## config.mk

```make
export PLATFORM = ihp-sg13g2
export DESIGN_NAME = ternary_accumulator
export DESIGN_NICKNAME = d
export VERILOG_FILES = /design/src/rtl/cim_pkg.sv /design/src/rtl/ternary_accumulator_sat_addsub.sv /design/src/rtl/ternary_accumulator.sv
export SDC_FILE = /design/constraint.sdc
export NUM_CORES = 1
export LEC_CHECK = 0
export ABC_AREA = 1
export BUFFER_PORTS_ARGS = -buffer_cell sg13g2_buf_2
export CAP_MARGIN = 25
export CORE_MARGIN = 20
export CORE_UTILIZATION = 50
export DETAILED_ROUTE_END_ITERATION = 7
export GPL_TIMING_DRIVEN = 0
export PLACE_DENSITY = 0.74
export SLEW_MARGIN = 15
export SYNTH_ARGS = -nofsm -noshare
export SYNTH_HDL_FRONTEND = slang
export SYNTH_HIERARCHICAL = 1
export SYNTH_SLANG_ARGS = --single-unit
export TNS_END_PERCENT = 10
```

## constraint.sdc

```tcl
create_clock -name clk -period 2.02 [get_ports clk]
set_input_delay 0.202 -clock clk [delete_from_list [all_inputs] [get_ports clk]]
set_output_delay 0.202 -clock clk [all_outputs]
set_load 0.02 [all_outputs]
```

## src/rtl/cim_pkg.sv

```systemverilog
// Shared encodings for the compute-in-memory ternary datapath.
package cim_pkg;

  typedef enum logic [1:0] {
    WGT_ZERO = 2'b00,
    WGT_POS  = 2'b01,
    WGT_RSVD = 2'b10,
    WGT_NEG  = 2'b11
  } wgt_e;

  typedef enum logic {
    ST_ACCUM = 1'b0,
    ST_HOLD  = 1'b1
  } state_e;

  typedef enum logic [1:0] {
    OP_PASS = 2'b00,
    OP_ADD  = 2'b01,
    OP_SUB  = 2'b10
  } op_e;

  function automatic op_e wgt_to_op(input logic [1:0] wgt);
    case (wgt)
      WGT_POS: wgt_to_op = OP_ADD;
      WGT_NEG: wgt_to_op = OP_SUB;
      default: wgt_to_op = OP_PASS;
    endcase
  endfunction

endpackage

```

## src/rtl/ternary_accumulator_sat_addsub.sv

```systemverilog
// Combinational saturating add/subtract of a sign-extended narrow operand.
module sat_addsub
  import cim_pkg::*;
#(
  parameter int ACC_W  = 16,
  parameter int DATA_W = 8
) (
  input  logic signed [ACC_W-1:0]  i_a,
  input  logic signed [DATA_W-1:0] i_b,
  input  op_e                      i_op,
  output logic signed [ACC_W-1:0]  o_result,
  output logic                     o_overflow
);

  logic signed [ACC_W:0] w_a;
  logic signed [ACC_W:0] w_b;
  logic signed [ACC_W:0] w_sum;

  // One guard bit: extending before negation keeps -(-2^(DATA_W-1)) exact.
  always_comb begin
    w_a   = {i_a[ACC_W-1], i_a};
    w_b   = {{(ACC_W + 1 - DATA_W){i_b[DATA_W-1]}}, i_b};
    w_sum = w_a;
    case (i_op)
      OP_ADD:  w_sum = w_a + w_b;
      OP_SUB:  w_sum = w_a - w_b;
      default: w_sum = w_a;
    endcase
    o_overflow = w_sum[ACC_W] ^ w_sum[ACC_W-1];
    o_result   = w_sum[ACC_W-1:0];
    if (o_overflow) begin
      o_result = w_sum[ACC_W] ? {1'b1, {(ACC_W-1){1'b0}}}
                              : {1'b0, {(ACC_W-1){1'b1}}};
    end
  end

endmodule

```

## src/rtl/ternary_accumulator.sv

```systemverilog
// Ternary-weight dot-product accumulator with saturation and a held result.
module ternary_accumulator
  import cim_pkg::*;
#(
  parameter int DATA_W = 8,
  parameter int ACC_W  = 16,
  parameter int LEN    = 64
) (
  input  logic                     clk,
  input  logic                     rst_n,
  input  logic                     in_valid,
  output logic                     in_ready,
  input  logic signed [DATA_W-1:0] in_act,
  input  logic [1:0]               in_wgt,
  input  logic                     in_last,
  output logic                     out_valid,
  input  logic                     out_ready,
  output logic signed [ACC_W-1:0]  out_data,
  output logic                     out_sat
);

  localparam int CNT_W = (LEN > 1) ? $clog2(LEN) : 1;

  state_e                  r_state;
  logic signed [ACC_W-1:0] r_acc;
  logic [CNT_W-1:0]        r_cnt;
  logic                    r_sat;

  logic signed [ACC_W-1:0] w_sum;
  logic                    w_ovf;
  logic                    w_cnt_last;
  logic                    w_accept;

  assign w_cnt_last = (r_cnt == CNT_W'(LEN - 1));
  assign w_accept   = in_valid && (r_state == ST_ACCUM);

  sat_addsub #(
    .ACC_W  (ACC_W),
    .DATA_W (DATA_W)
  ) u_sat_addsub (
    .i_a        (r_acc),
    .i_b        (in_act),
    .i_op       (wgt_to_op(in_wgt)),
    .o_result   (w_sum),
    .o_overflow (w_ovf)
  );

  always_ff @(posedge clk or negedge rst_n) begin
    if (!rst_n) begin
      r_state <= ST_ACCUM;
      r_acc   <= '0;
      r_cnt   <= '0;
      r_sat   <= 1'b0;
    end else begin
      case (r_state)
        ST_ACCUM: begin
          if (w_accept) begin
            r_acc <= w_sum;
            r_sat <= r_sat | w_ovf;
            // The final beat leaves the counter alone so it never wraps past LEN-1.
            if (in_last || w_cnt_last) begin
              r_state <= ST_HOLD;
            end else begin
              r_cnt <= r_cnt + CNT_W'(1);
            end
          end
        end
        ST_HOLD: begin
          if (out_ready) begin
            r_state <= ST_ACCUM;
            r_acc   <= '0;
            r_cnt   <= '0;
            r_sat   <= 1'b0;
          end
        end
        default: r_state <= ST_ACCUM;
      endcase
    end
  end

  assign in_ready  = (r_state == ST_ACCUM);
  assign out_valid = (r_state == ST_HOLD);
  assign out_data  = r_acc;
  assign out_sat   = r_sat;

endmodule

```

# --- Word-level counts from Yosys, hierarchy flattened ---
# Index checks and enable logic that the tools add are counted.
totals:
  latchBits: 0
  output_inout_bits: 19
  inputBits: 15
  elab_cells: 43
  mem_count: 0
  mem_bits_ro: 0
  regBits: 24
  ramBits: 0
classes:
  magnitude_cmp: 0
  n_addsub: 3
  n_shift: 0
  bitwise: 3
  multipliers: 0
  reduce_logical: 5
  muxes: 18
  n_div: 0
  n_eq_ne: 9
op_table:
  columns: ["cell", "count"]
  rows:
  - ["$mux W16", 4]
  - ["$pmux W17 S2", 1]
  - ["$pmux W16 S2", 1]
  - ["$mux W6", 3]
  - ["$add A16 B8 Y17", 1]
  - ["$sub A16 B8 Y17", 1]
  - ["$pmux W6 S2", 1]
  - ["$add A6 B1 Y6 const B", 1]
  - ["$eq A6 B6 Y1 const B", 1]
  - ["$reduce_and A3 Y1", 2]
  - ["$mux W1", 5]
  - ["$eq A2 B1 Y1 const B", 2]
  - ["$eq A2 B2 Y1 const B", 2]
  - ["$ne A2 B2 Y1 const B", 2]
  - ["$ne A4 B1 Y1 const B", 1]
  - ["$pmux W1 S2", 2]
  - ["$pmux W2 S2", 1]
  - ["$ne A2 B1 Y1 const B", 1]
  - ["$reduce_and A2 Y1", 1]
  - ["$logic_and A1 B1 Y1", 1]
  - ["$logic_or A1 B1 Y1", 1]
  - ["$not A1 Y1", 1]
  - ["$or A1 B1 Y1", 1]
  - ["$xor A1 B1 Y1", 1]

# --- Longest topological paths before layout ---
# Gate-level depths: netlist of run 1.
depth:
  word_depth: 8
  depth_mapped: 27
  mapped_depth_nobuf: 27

# --- Cells and area by module ---
# Netlist of run 1, hierarchy kept.
by_module_without_submodules:
  columns: ["module", "area_each_um2", "instances", "seq_area_each_um2", "cells_each"]
  rows:
  - ["sat_addsub", 1993.7, 1, 0.0, 219]
  - ["ternary_accumulator", 1977.7, 1, 1175.7, 129]

# --- Worst setup path after synthesis of run 1 ---
# OpenSTA, ideal clock, no wires.
synth_path:
  path_kind: "input -> register"
  from: "input in_wgt[0]"
  to: "register r_acc[10], in the netlist out_data[10]"
  setup_ps: 130
  slack_ps: -184
  stages: 27
  path_buffers: 2
  required_ps: 1890
  arrival_time_ps: 2074
  path_cell_list: "nor2b_1 > inv_4 > nand2_2 > nand2_1 > nand2_1 > a21oi_1 > inv_1 > nand2_2 > o21ai_1 > nand3_1 > nand2_1 > nand3_1 > nand2_1 > nand4_1 > nand2_1 > nand3_1 > nand2_2 > nand2_2 > nand2_2 > nand3_1 > nand2_2 > nand3_1 > buf_4 > buf_16 > a21oi_2 > inv_1 > o21ai_1"
synth_between:
  elab_chain_cells: 8
  elab_cells_between_ends: 13
  classes_between: "eq/ne: 5; mux: 6; bitwise: 1; reduce/logical: 1"
synth_rtl:
  columns: ["item", "line_no", "rtl"]
  rows:
  - ["start: declaration", "ternary_accumulator.sv:14", "input logic [1:0] in_wgt,"]
  - ["$eq A2 B2 Y1 / $eq A2 B1 Y1 (equally long branches)", "cim_pkg.sv:23", "case (wgt)"]
  - ["$pmux W2 S2 *", "cim_pkg.sv:23", null]
  - ["$eq A2 B2 Y1 / $eq A2 B1 Y1 (equally long branches)", "ternary_accumulator_sat_addsub.sv:24", "case (i_op)"]
  - ["$pmux W17 S2 *", "ternary_accumulator_sat_addsub.sv:24", null]
  - ["$mux W16 / $xor A1 B1 Y1 (equally long branches)", "ternary_accumulator_sat_addsub.sv:32, ternary_accumulator_sat_addsub.sv:29", null]
  - ["$mux W16 *", "ternary_accumulator_sat_addsub.sv:31", "if (o_overflow) begin"]
  - ["via w_sum[10]", "ternary_accumulator.sv:29", "logic signed [ACC_W-1:0] w_sum;"]
  - ["$mux W16 *", "ternary_accumulator.sv:57", "if (w_accept) begin"]
  - ["$pmux W16 S2 *", "ternary_accumulator.sv:55", "case (r_state)"]
  - ["end signal: assignment", "ternary_accumulator.sv:58", "r_acc <= w_sum;"]
  - ["end: declaration", "ternary_accumulator.sv:25", "logic signed [ACC_W-1:0] r_acc;"]
# The timed path passes the listed nets; every way through them passes the cells marked *. The select of a mux whose other input is x is not followed.
# A chain may end at the register's enable or synchronous reset.

# --- Final worst setup path of run 1 ---
layout_path:
  from: "input in_wgt[0]"
  to: "register r_acc[11], in the netlist out_data[11]"
# Same word-level chain as after synthesis.

==> out/metrics.yaml, run 1 <==
sta:
  skew_ns: 0.005601
  layout_min_cycle_time_ns: 2.411
  hold_viol: 0
  tightest_slew_ns: 0.2743
  setup_violations: 17
  drv_fanout: 0
  fin_crit_sh_pct: 119.4
  whs_ns: 0.3015
  max_slew_margin_pct: 89.06
  finalSetupTns_ns: -5.097
  setup_slack_ns: -0.3911
  rsz0062_at_grt: "true"
  fmax_ghz: 0.4147
  drv_slew: 0
finish:
  nets: 490
  finalNonFillerCells: 473
  drive_above_1_share_pct: 21.78
  multi_input_area_um2: 2408
  nFillCells: 385
  antenna_cells: 0
  area_delta_synth_final_pct: 31.11
  ff_latch_area_um2: 1176
yosys:
  ys_warn_count: 4
  yosys-top-cells-area: "dfrbpq_1 30%, nand2_1 13%, inv_1 7.5%"
  yosysMostFrequentCell: "nand2_1"
  syn-cell-area_um2: 3972
  synthFlopType: "dfrbpq_1"
  syn_inst: 348
  synth_top_area_share_pct: 29.61
  yosys.area.top_type: "dfrbpq_1"
  synthesis.nets: 363
  ys_seq_area_share_pct: 29.61
  avgSynthCellArea_um2: 11.41
  synth_seq_cells: 24
  yosysUniqueCellTypes: 27
  synthTopCellsByCount: "69 x nand2_1, 55 x inv_1, 30 x nor2_1"
clock_network:
  h-tree-depth: 2
  cts_buffer_depth: 2
  insertion_delay_ns: 0.20
  numCtsBuffers: 5
  cts.sinks: 24
  clk_pin_slew_ns: 0.05
  root_buffer: "buf_4"
  cts_tree: "done"
drt:
  routed_via_density: 5.702
  drtIter0Drc: 197
  drtPass1Iterations: 4
  ant_nets: 0
  wirelength_mm: 9.410
  vias: 2697
  wl_per_cell_um: 19.89
  drc: 0
placement:
  gp_congestion: 0.5011
  port_buffers: 33
  hpwl_mm: 6.068
  placed_cells: 395
  pre_cts_ws_ns: -0.8757
critical_path:
  cpMostUsedCell: "buf_1"
  crit_family: "simple AND/OR/NAND/NOR gates"
  cp-start-kind: "input port"
  arrival_ns: 2.49
  cp_slowest_cell: "nand3b_1"
  cp.required_ns: 2.10
  cp-end-kind: "flip-flop"
  critPathBufInv: 11
  max_stage_delay_ns: 0.14
  critPathKind: "in -> reg"
  cp_max_fo: 6
floorplanning:
  die_h_um: 129.1
  start_util_pct: 53.78
  rows: 22
  die_x_um: 129.1
  taps: 0
  design.core.area_um2: 7385
  ioPinCount: 34
  dieArea_um2: 16670
job:
  maxCapViolCount: 0
power:
  irDropWorstVdd_v: 0.005128
  p_total_uw: 2848
  p_leak_uw: 0.1660
  p_per_area_nw_per_um2: 547.0
global_routing:
  antenna_found_initial: 0
  grt_pass1_vias: 2548
  grt_start_max_net_pins: 9
  gr-usage-all-layers_pct: 7.887
  grt_pass1_wl_mm: 15.03
  gr-total-overflow: 0
outcome:
  violations: "setup timing"
  status: "finished with violations"
hold_path:
  hp-class: "reg -> reg"
==> state kept, by name (all words and copies together), names as in the netlist <==
register / count
out_valid: 1
r_cnt: 6
out_sat: 1
out_data: 16
==> metal layers <==
metal / part of all wire [%] / wire length (µm) / global-route usage, %
Metal4: 7.6 / 712 / 0.1146
Metal2: 51 / 4769 / 20.83
Metal3: 42 / 3906 / 11.72
Metal5: 0.22 / 21 / 0
==> power breakdown <==
part | total [µW] | internal [µW] | switching (µW)
clock network | 199 | 91.5 | 108
logic | 1610 | 740 | 872
registers | 1040 | 897 | 141
==> what timing repair did <==
action | in CTS | in global routing
setup endpoints to repair | 17 | 17
resized for setup | 23 | 18
setup buffers | 63 | 15
hold buffers | 0 | 0
pin swaps | 13 | 18
==> final timing paths <==
path | start | end | cells after the start | slack (ns)
max | in_wgt[0] | out_data[11]$_DFFE_PN0P_ | 30 | -0.39
min | out_sat$_DFFE_PN0P_ | out_sat$_DFFE_PN0P_ | 2 | 0.30
max reg2reg | out_data[2]$_DFFE_PN0P_ | out_data[11]$_DFFE_PN0P_ | 25 | -0.23
min reg2reg | out_sat$_DFFE_PN0P_ | out_sat$_DFFE_PN0P_ | 2 | 0.30
max in group asynchronous | rst_n | out_sat$_DFFE_PN0P_ | 3 | 1.32
min in group asynchronous | rst_n | out_data[9]$_DFFE_PN0P_ | 2 | 0.39
==> through the flow <==
step / utilization (%) / area, µm²
6_report: 70.52 / 5207
5_1_grt: 70.52 / 5207
4_1_cts: 68.40 / 5051
3_5_place_dp: 59.26 / 4376
3_3_place_gp: 57.89 / 4275
2_1_floorplan: - / 3975
==> worst min-delay path, stage by stage, from the launching register on <==
cell and delay (ns):
dfrbpq_1 0.18, nand2_1 0.04, o21ai_1 0.05
==> cell usage in the layout (no fill, tap or decap), drive strengths merged <==
master	Yosys	final
nor3	9	9
and2	2	2
buf	10	135
inv	60	60
a22oi	9	9
nand3	25	25
nor2	30	30
o21ai	27	27
nand2b	5	5
nor2b	10	10
nand2	80	80
nand4	2	2
nand3b	3	3
a21oi	32	32
dfrbpq	24	24
or2	5	5
xnor2	11	11
xor2	3	3
a21o	1	1
==> layout make-up <==
type	instances	area share (%)
multi-input cells	254	46.24
flip-flops and latches	24	22.58
repair buffers	120	20.52
inverters	60	6.690
plain buffers	10	2.578
clock buffers	5	1.394
==> cells by family (layout without fill, tap and decap cells) <==
group | Yosys count | after routing | share of synthesized area (%)
compound gates | 69 | 69 | 17.76
xor+xnor | 14 | 14 | 5.117
buf+inv | 70 | 195 | 11.92
flops | 24 | 24 | 29.61
simple gates | 171 | 171 | 35.59
Power figures use the tool's default switching activity.
==> run 2, diff against run 1 <==
--- a/config.mk
+++ b/config.mk
@@ -16,6 +16,5 @@
 export SLEW_MARGIN = 15
 export SYNTH_ARGS = -nofsm -noshare
 export SYNTH_HDL_FRONTEND = slang
-export SYNTH_HIERARCHICAL = 1
 export SYNTH_SLANG_ARGS = --single-unit
 export TNS_END_PERCENT = 10
==> constraint.sdc (replaced) <==
create_clock -name clk -period 2 [get_ports clk]
set_input_delay 0.2 -clock clk [delete_from_list [all_inputs] [get_ports clk]]
set_output_delay 0.2 -clock clk [all_outputs]
set_load 0.02 [all_outputs]
==> run 2 against run 1 <==
  * The run still ends with setup timing unresolved
  * Critical path depth grew 1
  * Clock skew fell by 0.00096 ns
  * Clock-buffer cell count did not move
  * Worst setup slack lost 0.023 ns
  * Sequential share of layout area decreased by 0.57 points
  * Clock power hardly changed
  * Highest routed layer unchanged
==> out/metrics.yaml, run 2 <==
outcome:
  status: "finished with violations"  # unchanged
  violations: "setup timing"  # unchanged
critical_path:
  reg2reg_from: "out_data[1]$_DFFE_PN0P_"  # was out_data[2]$_DFFE_PN0P_
  worstSetupEndpoint: "out_data[10]$_DFFE_PN0P_"  # was out_data[11]$_DFFE_PN0P_
  cp-start-kind: "input port"  # unchanged
  cpMostUsedCell: "buf_1"  # unchanged
  rr_worst_depth: 25  # unchanged
  cp_slowest_cell: "nand4_1"  # was nand3b_1
  cp_max_fo: 3  # was 6
  cp.required_ns: 2.09  # was 2.10 ns
  max_stage_delay_ns: 0.18  # was 0.14 ns
  crit_start: "in_act[3]"  # was in_wgt[0]
  arrival_ns: 2.50  # was 2.49 ns
  regToRegSetupSlack_ns: -0.27  # was -0.23 ns
  r2r_end: "out_data[8]$_DFFE_PN0P_"  # was out_data[11]$_DFFE_PN0P_
  cp-end-kind: "flip-flop"  # unchanged
  critPathKind: "in -> reg"  # unchanged
global_routing:
  grt_pass1_vias: 2561  # was 2,548
  grt_start_max_net_pins: 9  # unchanged
  antenna_found_initial: 0  # unchanged
  gr-total-overflow: 0  # unchanged
  gr-usage-all-layers_pct: 8.271  # was 7.887%
  grt_pass1_wl_mm: 15.12  # was 15.03 mm
sta:
  drv_fanout: 0  # unchanged
  whs_ns: 0.2210  # was 0.3015 ns
  setup_slack_ns: -0.4143  # was -0.3911 ns
  hold_viol: 0  # unchanged
  max_slew_margin_pct: 88.71  # was 89.06%
  setup_violations: 17  # unchanged
  skew_ns: 0.004639  # was 0.005601 ns
  fin_crit_sh_pct: 120.7
  drv_slew: 0  # unchanged
  layout_min_cycle_time_ns: 2.414
  fmax_ghz: 0.4142
  tightest_slew_ns: 0.2831  # was 0.2743 ns
  rsz0062_at_grt: "true"  # unchanged
yosys:
  syn-cell-area_um2: 3729  # was 3972 µm²
  yosys-top-cells-area: "dfrbpq_1 32%, nand2_1 16%, nand2_2 8.8%"  # was dfrbpq_1 30%, nand2_1 13%, inv_1 7.5%
  yosysMostFrequentCell: "nand2_1"  # unchanged
  ys_warn_count: 1  # was 4
  yosys.area.top_type: "dfrbpq_1"  # unchanged
  synth-compound-area-share_pct: 9.975  # was 17.76%
  ys_seq_area_share_pct: 31.53  # was 29.61%
  synth-xor-area-share_pct: 5.450  # was 5.117%
  synth_simple_gate_area_share_pct: 45.35  # was 35.59%
  synthTopCellsByCount: "81 x nand2_1, 35 x inv_1, 30 x nand2_2"  # was 69 x nand2_1, 55 x inv_1, 30 x nor2_1
  avgSynthCellArea_um2: 11.76  # was 11.41 µm²
  synth_seq_cells: 24  # unchanged
  synthFlopType: "dfrbpq_1"  # unchanged
  synthMuxAreaShare_pct: 0  # unchanged
  syn_inst: 317  # was 348
  synthesis.nets: 332  # was 363
  yosysUniqueCellTypes: 28  # was 27
  synth_top_area_share_pct: 31.53  # was 29.61%
  synth_comb_area_leader: "simple AND/OR/NAND/NOR gates"  # unchanged
floorplanning:
  dieArea_um2: 15970  # was 16,670 µm²
  rows: 22  # unchanged
  start_util_pct: 52.18  # was 53.78%
  taps: 0  # unchanged
  die_x_um: 126.4  # was 129.1 µm
  die_h_um: 126.4  # was 129.1 µm
  ioPinCount: 34  # unchanged
  design.core.area_um2: 7145  # was 7385 µm²
finish:
  nets: 490  # unchanged
  layout_commonest_cell: "buf_1"  # unchanged
  layout_common_cells: "108 x buf_1, 64 x nand2_1, 47 x nand2_2"  # was 81 x buf_1, 65 x nand2_1, 52 x inv_1
  area_delta_synth_final_pct: 43.26  # was 31.11%
  drive_above_1_share_pct: 24.95  # was 21.78%
  antenna_cells: 0  # unchanged
  final_cell_area_um2: 5342  # was 5207 µm²
  utilization_pct: 74.76  # was 70.52%
  largest_reg_flops: 16  # unchanged
  nFillCells: 332  # was 385
placement:
  port_buffers: 33  # unchanged
  pre_cts_ws_ns: -0.9053  # was -0.8757 ns
  place_area_um2: 4122  # was 4376 µm²
  gp_congestion: 0.5019  # was 0.5011
  hpwl_mm: 5.828  # was 6.068 mm
hold_path:
  hp-class: "in -> reg"  # was reg -> reg
drt:
  routed_via_density: 5.641  # was 5.702
  drtIter0Drc: 176  # was 197
  wl_per_cell_um: 20.58  # was 19.89 µm
  drc: 0  # unchanged
  ant_nets: 0  # unchanged
  drtPass1Iterations: 4  # unchanged
  vias: 2668  # was 2,697
  wirelength_mm: 9.732  # was 9.410 mm
job:
  maxCapViolCount: 0  # unchanged
clock_network:
  numCtsBuffers: 5  # unchanged
  insertion_delay_ns: 0.20  # about the same
  h-tree-depth: 2  # unchanged
  hold_buffers: 0  # unchanged
  cts.sinks: 24  # unchanged
  cts_buffer_depth: 2  # unchanged
  clk_pin_slew_ns: 0.05  # about the same
  cts_tree: "done"  # unchanged
  root_buffer: "buf_4"  # unchanged
power:
  p_leak_uw: 0.1537  # was 0.1660 µW
  p_per_area_nw_per_um2: 453.9  # was 547.0 nW/µm²
  p_total_uw: 2425  # was 2848 µW
  irDropWorstVdd_v: 0.005348  # was 0.005128 V
## run 2: cell types whose count changed in the layout (fill, tap and decap cells not counted), moves of 6 or more
| cell | before | now |
|---|---|---|
| inv_1 | 52 | 33 |
| buf_2 | 38 | 32 |
| a21oi_2 | 20 | 1 |
| nand2_2 | 15 | 47 |
| buf_1 | 81 | 108 |
| a22oi_1 | 9 | 1 |
| buf_8 | 2 | 9 |
| nor2_1 | 27 | 21 |
| o21ai_1 | 27 | 17 |
## run 2: power by group
group	switching [µW]	internal (µW)	total, µW
Sequential	93.3	859	953
Combinational	686	584	1270
Clock	110	92.4	202
Total	889	1540	2420
## run 2: cell type report
type	count	area (µm²)	share of cell area (%)
plain buffers	3	36.29	0.6793
clock buffers	5	72.58	1.359
inverters	39	270.3	5.061
multi-input cells	250	2357	44.12
flip-flops and latches	24	1176	22.01
repair buffers	152	1430	26.77
## run 2: worst min-delay path by stage
stage | endpoint | cells past startpoint | slack [ns] | start
after CTS | r_cnt[3]$_DFFE_PN0P_ | 3 | 0.22 | in_valid
after global placement | r_cnt[4]$_DFFE_PN0P_ | 2 | 0.29 | r_cnt[4]$_DFFE_PN0P_
final | r_cnt[3]$_DFFE_PN0P_ | 3 | 0.22 | in_valid
after floorplan | r_cnt[4]$_DFFE_PN0P_ | 2 | 0.27 | r_cnt[4]$_DFFE_PN0P_
after detailed placement | r_cnt[4]$_DFFE_PN0P_ | 2 | 0.29 | r_cnt[4]$_DFFE_PN0P_
after global routing | r_cnt[3]$_DFFE_PN0P_ | 3 | 0.22 | in_valid
## run 2: cells by family (layout without fill, tap and decap cells)
group	Yosys count	after routing
AND/OR/NAND/NOR	197	197
AO/OA/AOI/OAI	39	39
XOR/XNOR	14	14
flip-flops	24	24
buffers and inverters	43	199
## run 2: metal layers
| metal | track usage, % | up-vias | wire length [µm] |
|---|---|---|---|
| Metal5 | 0 | - | 5 |
| Metal4 | 0.2691 | 2 | 918 |
| Metal3 | 11.74 | 143 | 3915 |
| Metal2 | 22.52 | 1189 | 4893 |
| Metal1 | - | 1334 | - |
## run 2: through the flow
stage / TNS (ns) / std cells
final: -5.845 / 473
after global routing: -8.680 / 473
after CTS: -2.614 / 466
after detailed placement: -12.70 / 363
after global placement: -9.742 / 350
after floorplan: -2.328 / 317
## run 2: critical path, delay by kind of cell
family,cells,cell delay [ns]
AO/OA/AOI/OAI,3,0.30
AND/OR/NAND/NOR,7,0.62
XOR/XNOR,1,0.12
buffers and inverters,20,1.24
## run 2: timing repair
action / 4_1_cts / 5_1_grt
endpoints found under the setup margin: 17 / 17
hold endpoints to repair: 0 / 0
pin swaps: 21 / 24
gates resized for setup: 39 / 24
setup buffers: 99 / 14
==> run 3, diff against run 2 <==
--- a/config.mk
+++ b/config.mk
@@ -12,6 +12,7 @@
 export CORE_UTILIZATION = 50
 export DETAILED_ROUTE_END_ITERATION = 7
 export GPL_TIMING_DRIVEN = 0
+export MAX_ROUTING_LAYER = Metal4
 export PLACE_DENSITY = 0.74
 export SLEW_MARGIN = 15
 export SYNTH_ARGS = -nofsm -noshare
==> run 3 against run 2 <==
  * The run still ends with setup timing unresolved
  * Sequential power hardly changed
  * Register-to-register slack better by 0.05 ns
  * Cell count fell by 1.1%
  * Via count fell by 3.3%
  * First-iteration DRC count up 1.7%
  * Sequential share of layout area increased by 0.28 points
  * Utilization down 0.94 points
==> out/metrics.yaml, run 3 (same netlist as run 2, synthesis figures left out) <==
sta:
  finalSetupTns_ns: -4.649  # was -5.845 ns
  skew_ns: 0.002299  # was 0.004639 ns
  layout_min_cycle_time_ns: 2.333  # was 2.414 ns
  fin_crit_sh_pct: 116.7  # was 120.7%
  tightest_slew_ns: 0.2758  # was 0.2831 ns
  hold_viol: 0  # unchanged
  drv_fanout: 0  # unchanged
  rsz0062_at_grt: "true"  # unchanged
  setup_violations: 17  # unchanged
  max_slew_margin_pct: 89.00  # was 88.71%
  setup_slack_ns: -0.3332  # was -0.4143 ns
  drv_slew: 0  # unchanged
  fmax_ghz: 0.4286  # was 0.4142 GHz
global_routing:
  antenna_found_initial: 0  # unchanged
  grt_start_max_net_pins: 9  # unchanged
  grt_pass1_wl_mm: 15.17  # was 15.12 mm
  gr-total-overflow: 0  # unchanged
  grt_pass1_vias: 2576  # was 2,561
  gr-usage-all-layers_pct: 11.51  # was 8.271%
hold_path:
  hp-class: "in -> reg"  # unchanged
  min_from: "in_valid"  # unchanged
drt:
  wirelength_mm: 9.399  # was 9.732 mm
  drtIter0Drc: 179  # was 176
  ant_nets: 0  # unchanged
  vias: 2580  # was 2,668
  drc: 0  # unchanged
  wl_per_cell_um: 20.08  # was 20.58 µm
  routed_via_density: 5.513  # was 5.641
  drtPass1Iterations: 4  # unchanged
critical_path:
  arrival_ns: 2.41  # was 2.50 ns
  cp.required_ns: 2.08  # was 2.09 ns
  crit_start: "in_act[0]"  # was in_act[3]
  reg2reg_from: "out_data[1]$_DFFE_PN0P_"  # unchanged
  cp-end-kind: "flip-flop"  # unchanged
  max_stage_delay_ns: 0.17  # was 0.18 ns
  critPathKind: "in -> reg"  # unchanged
  cp_slowest_cell: "nand4_1"  # unchanged
  cp-start-kind: "input port"  # unchanged
  cp_max_fo: 4  # was 3
  cpMostUsedCell: "buf_1"  # unchanged
outcome:
  status: "finished with violations"  # unchanged
  violations: "setup timing"  # unchanged
clock_network:
  cts_tree: "done"  # unchanged
  h-tree-depth: 2  # unchanged
  root_buffer: "buf_4"  # unchanged
  numCtsBuffers: 5  # unchanged
  cts.sinks: 24  # unchanged
  insertion_delay_ns: 0.19  # was 0.20 ns
  clk_pin_slew_ns: 0.04  # was 0.05 ns
  cts_buffer_depth: 2  # unchanged
floorplanning:
  design.core.area_um2: 7145  # unchanged
  ioPinCount: 34  # unchanged
  die_x_um: 126.4  # unchanged
  start_util_pct: 52.18  # unchanged
  die_h_um: 126.4  # unchanged
  rows: 22  # unchanged
  taps: 0  # unchanged
  dieArea_um2: 15970  # unchanged
finish:
  nets: 485  # was 490
  drive_above_1_share_pct: 25.00  # was 24.95%
  antenna_cells: 0  # unchanged
  layout_common_cells: "104 x buf_1, 64 x nand2_1, 47 x nand2_2"  # was 108 x buf_1, 64 x nand2_1, 47 x nand2_2
  area_delta_synth_final_pct: 41.46  # was 43.26%
  largest_reg_flops: 16  # unchanged
  nFillCells: 342  # was 332
  utilization_pct: 73.82  # was 74.76%
  layout_commonest_cell: "buf_1"  # unchanged
power:
  p_per_area_nw_per_um2: 454.7  # was 453.9 nW/µm²
  irDropWorstVdd_v: 0.007315  # was 0.005348 V
  p_total_uw: 2398  # was 2425 µW
  p_leak_uw: 0.1566  # was 0.1537 µW
placement:
  hpwl_mm: 5.828  # unchanged
  port_buffers: 33  # unchanged
  gp_congestion: 0.6193  # was 0.5019
job:
  maxCapViolCount: 0  # unchanged
-- run 3: final timing paths --
| kind | end | slack [ns] | cells after the start |
|---|---|---|---|
| worst max-delay path | out_data[7]$_DFFE_PN0P_ | -0.33 | 29 |
| worst min-delay path | r_cnt[3]$_DFFE_PN0P_ | 0.22 | 3 |
| worst max register to register | out_data[8]$_DFFE_PN0P_ | -0.22 | 25 |
| worst min register to register | r_cnt[2]$_DFFE_PN0P_ | 0.30 | 2 |
| max in group asynchronous | out_data[5]$_DFFE_PN0P_ | 1.34 | 3 |
| min in group asynchronous | out_data[9]$_DFFE_PN0P_ | 0.35 | 2 |
-- run 3: power breakdown --
| group | internal, µW | switching (µW) |
|---|---|---|
| Sequential | 860 | 92.2 |
| Clock | 92.3 | 105 |
| Combinational | 574 | 675 |
-- run 3: stage by stage --
stage               std cells  hold WS (ns)  setup slack (ns)  cell area [µm²]
floorplan                 317        0.2716           -0.1609             3729
global placement          350        0.2851           -0.6158             4028
detailed placement        363        0.2899           -0.9053             4122
CTS                       466        0.2170           -0.1894             5191
global route              468        0.2207           -0.4917             5274
finish                    468        0.2229           -0.3332             5274
-- run 3: per-layer routing --
metal	GRT usage (%)	part of all wire (%)	wire [µm]
Metal2	22.40	50	4717
Metal3	11.79	40	3800
Metal5	-	0	0
Metal4	0.2691	9.4	882
-- run 3: timing repair --
item / CTS / global route
setup buffers: 99 / 9
hold buffers: 0 / 0
pin swaps: 21 / 20
setup endpoints to repair: 17 / 17
gates resized for setup: 39 / 22
-- run 3: worst max-delay path, delay by kind of cell --
| family | cells | cell delay, ns |
|---|---|---|
| and+or+nand+nor | 11 | 0.91 |
| AOI/OAI and AO/OA | 1 | 0.12 |
| buffers and inverters | 16 | 1.05 |
| xor gates and xnor gates | 1 | 0.11 |
-- run 3: area by class of cell --
class	instances	area [µm²]	area share, %
plain buffers	3	36.29	0.6880
clock buffers	5	72.58	1.376
inverters	39	270.3	5.126
multi-input cells	250	2357	44.69
flip-flops and latches	24	1176	22.29
repair buffers	147	1363	25.83
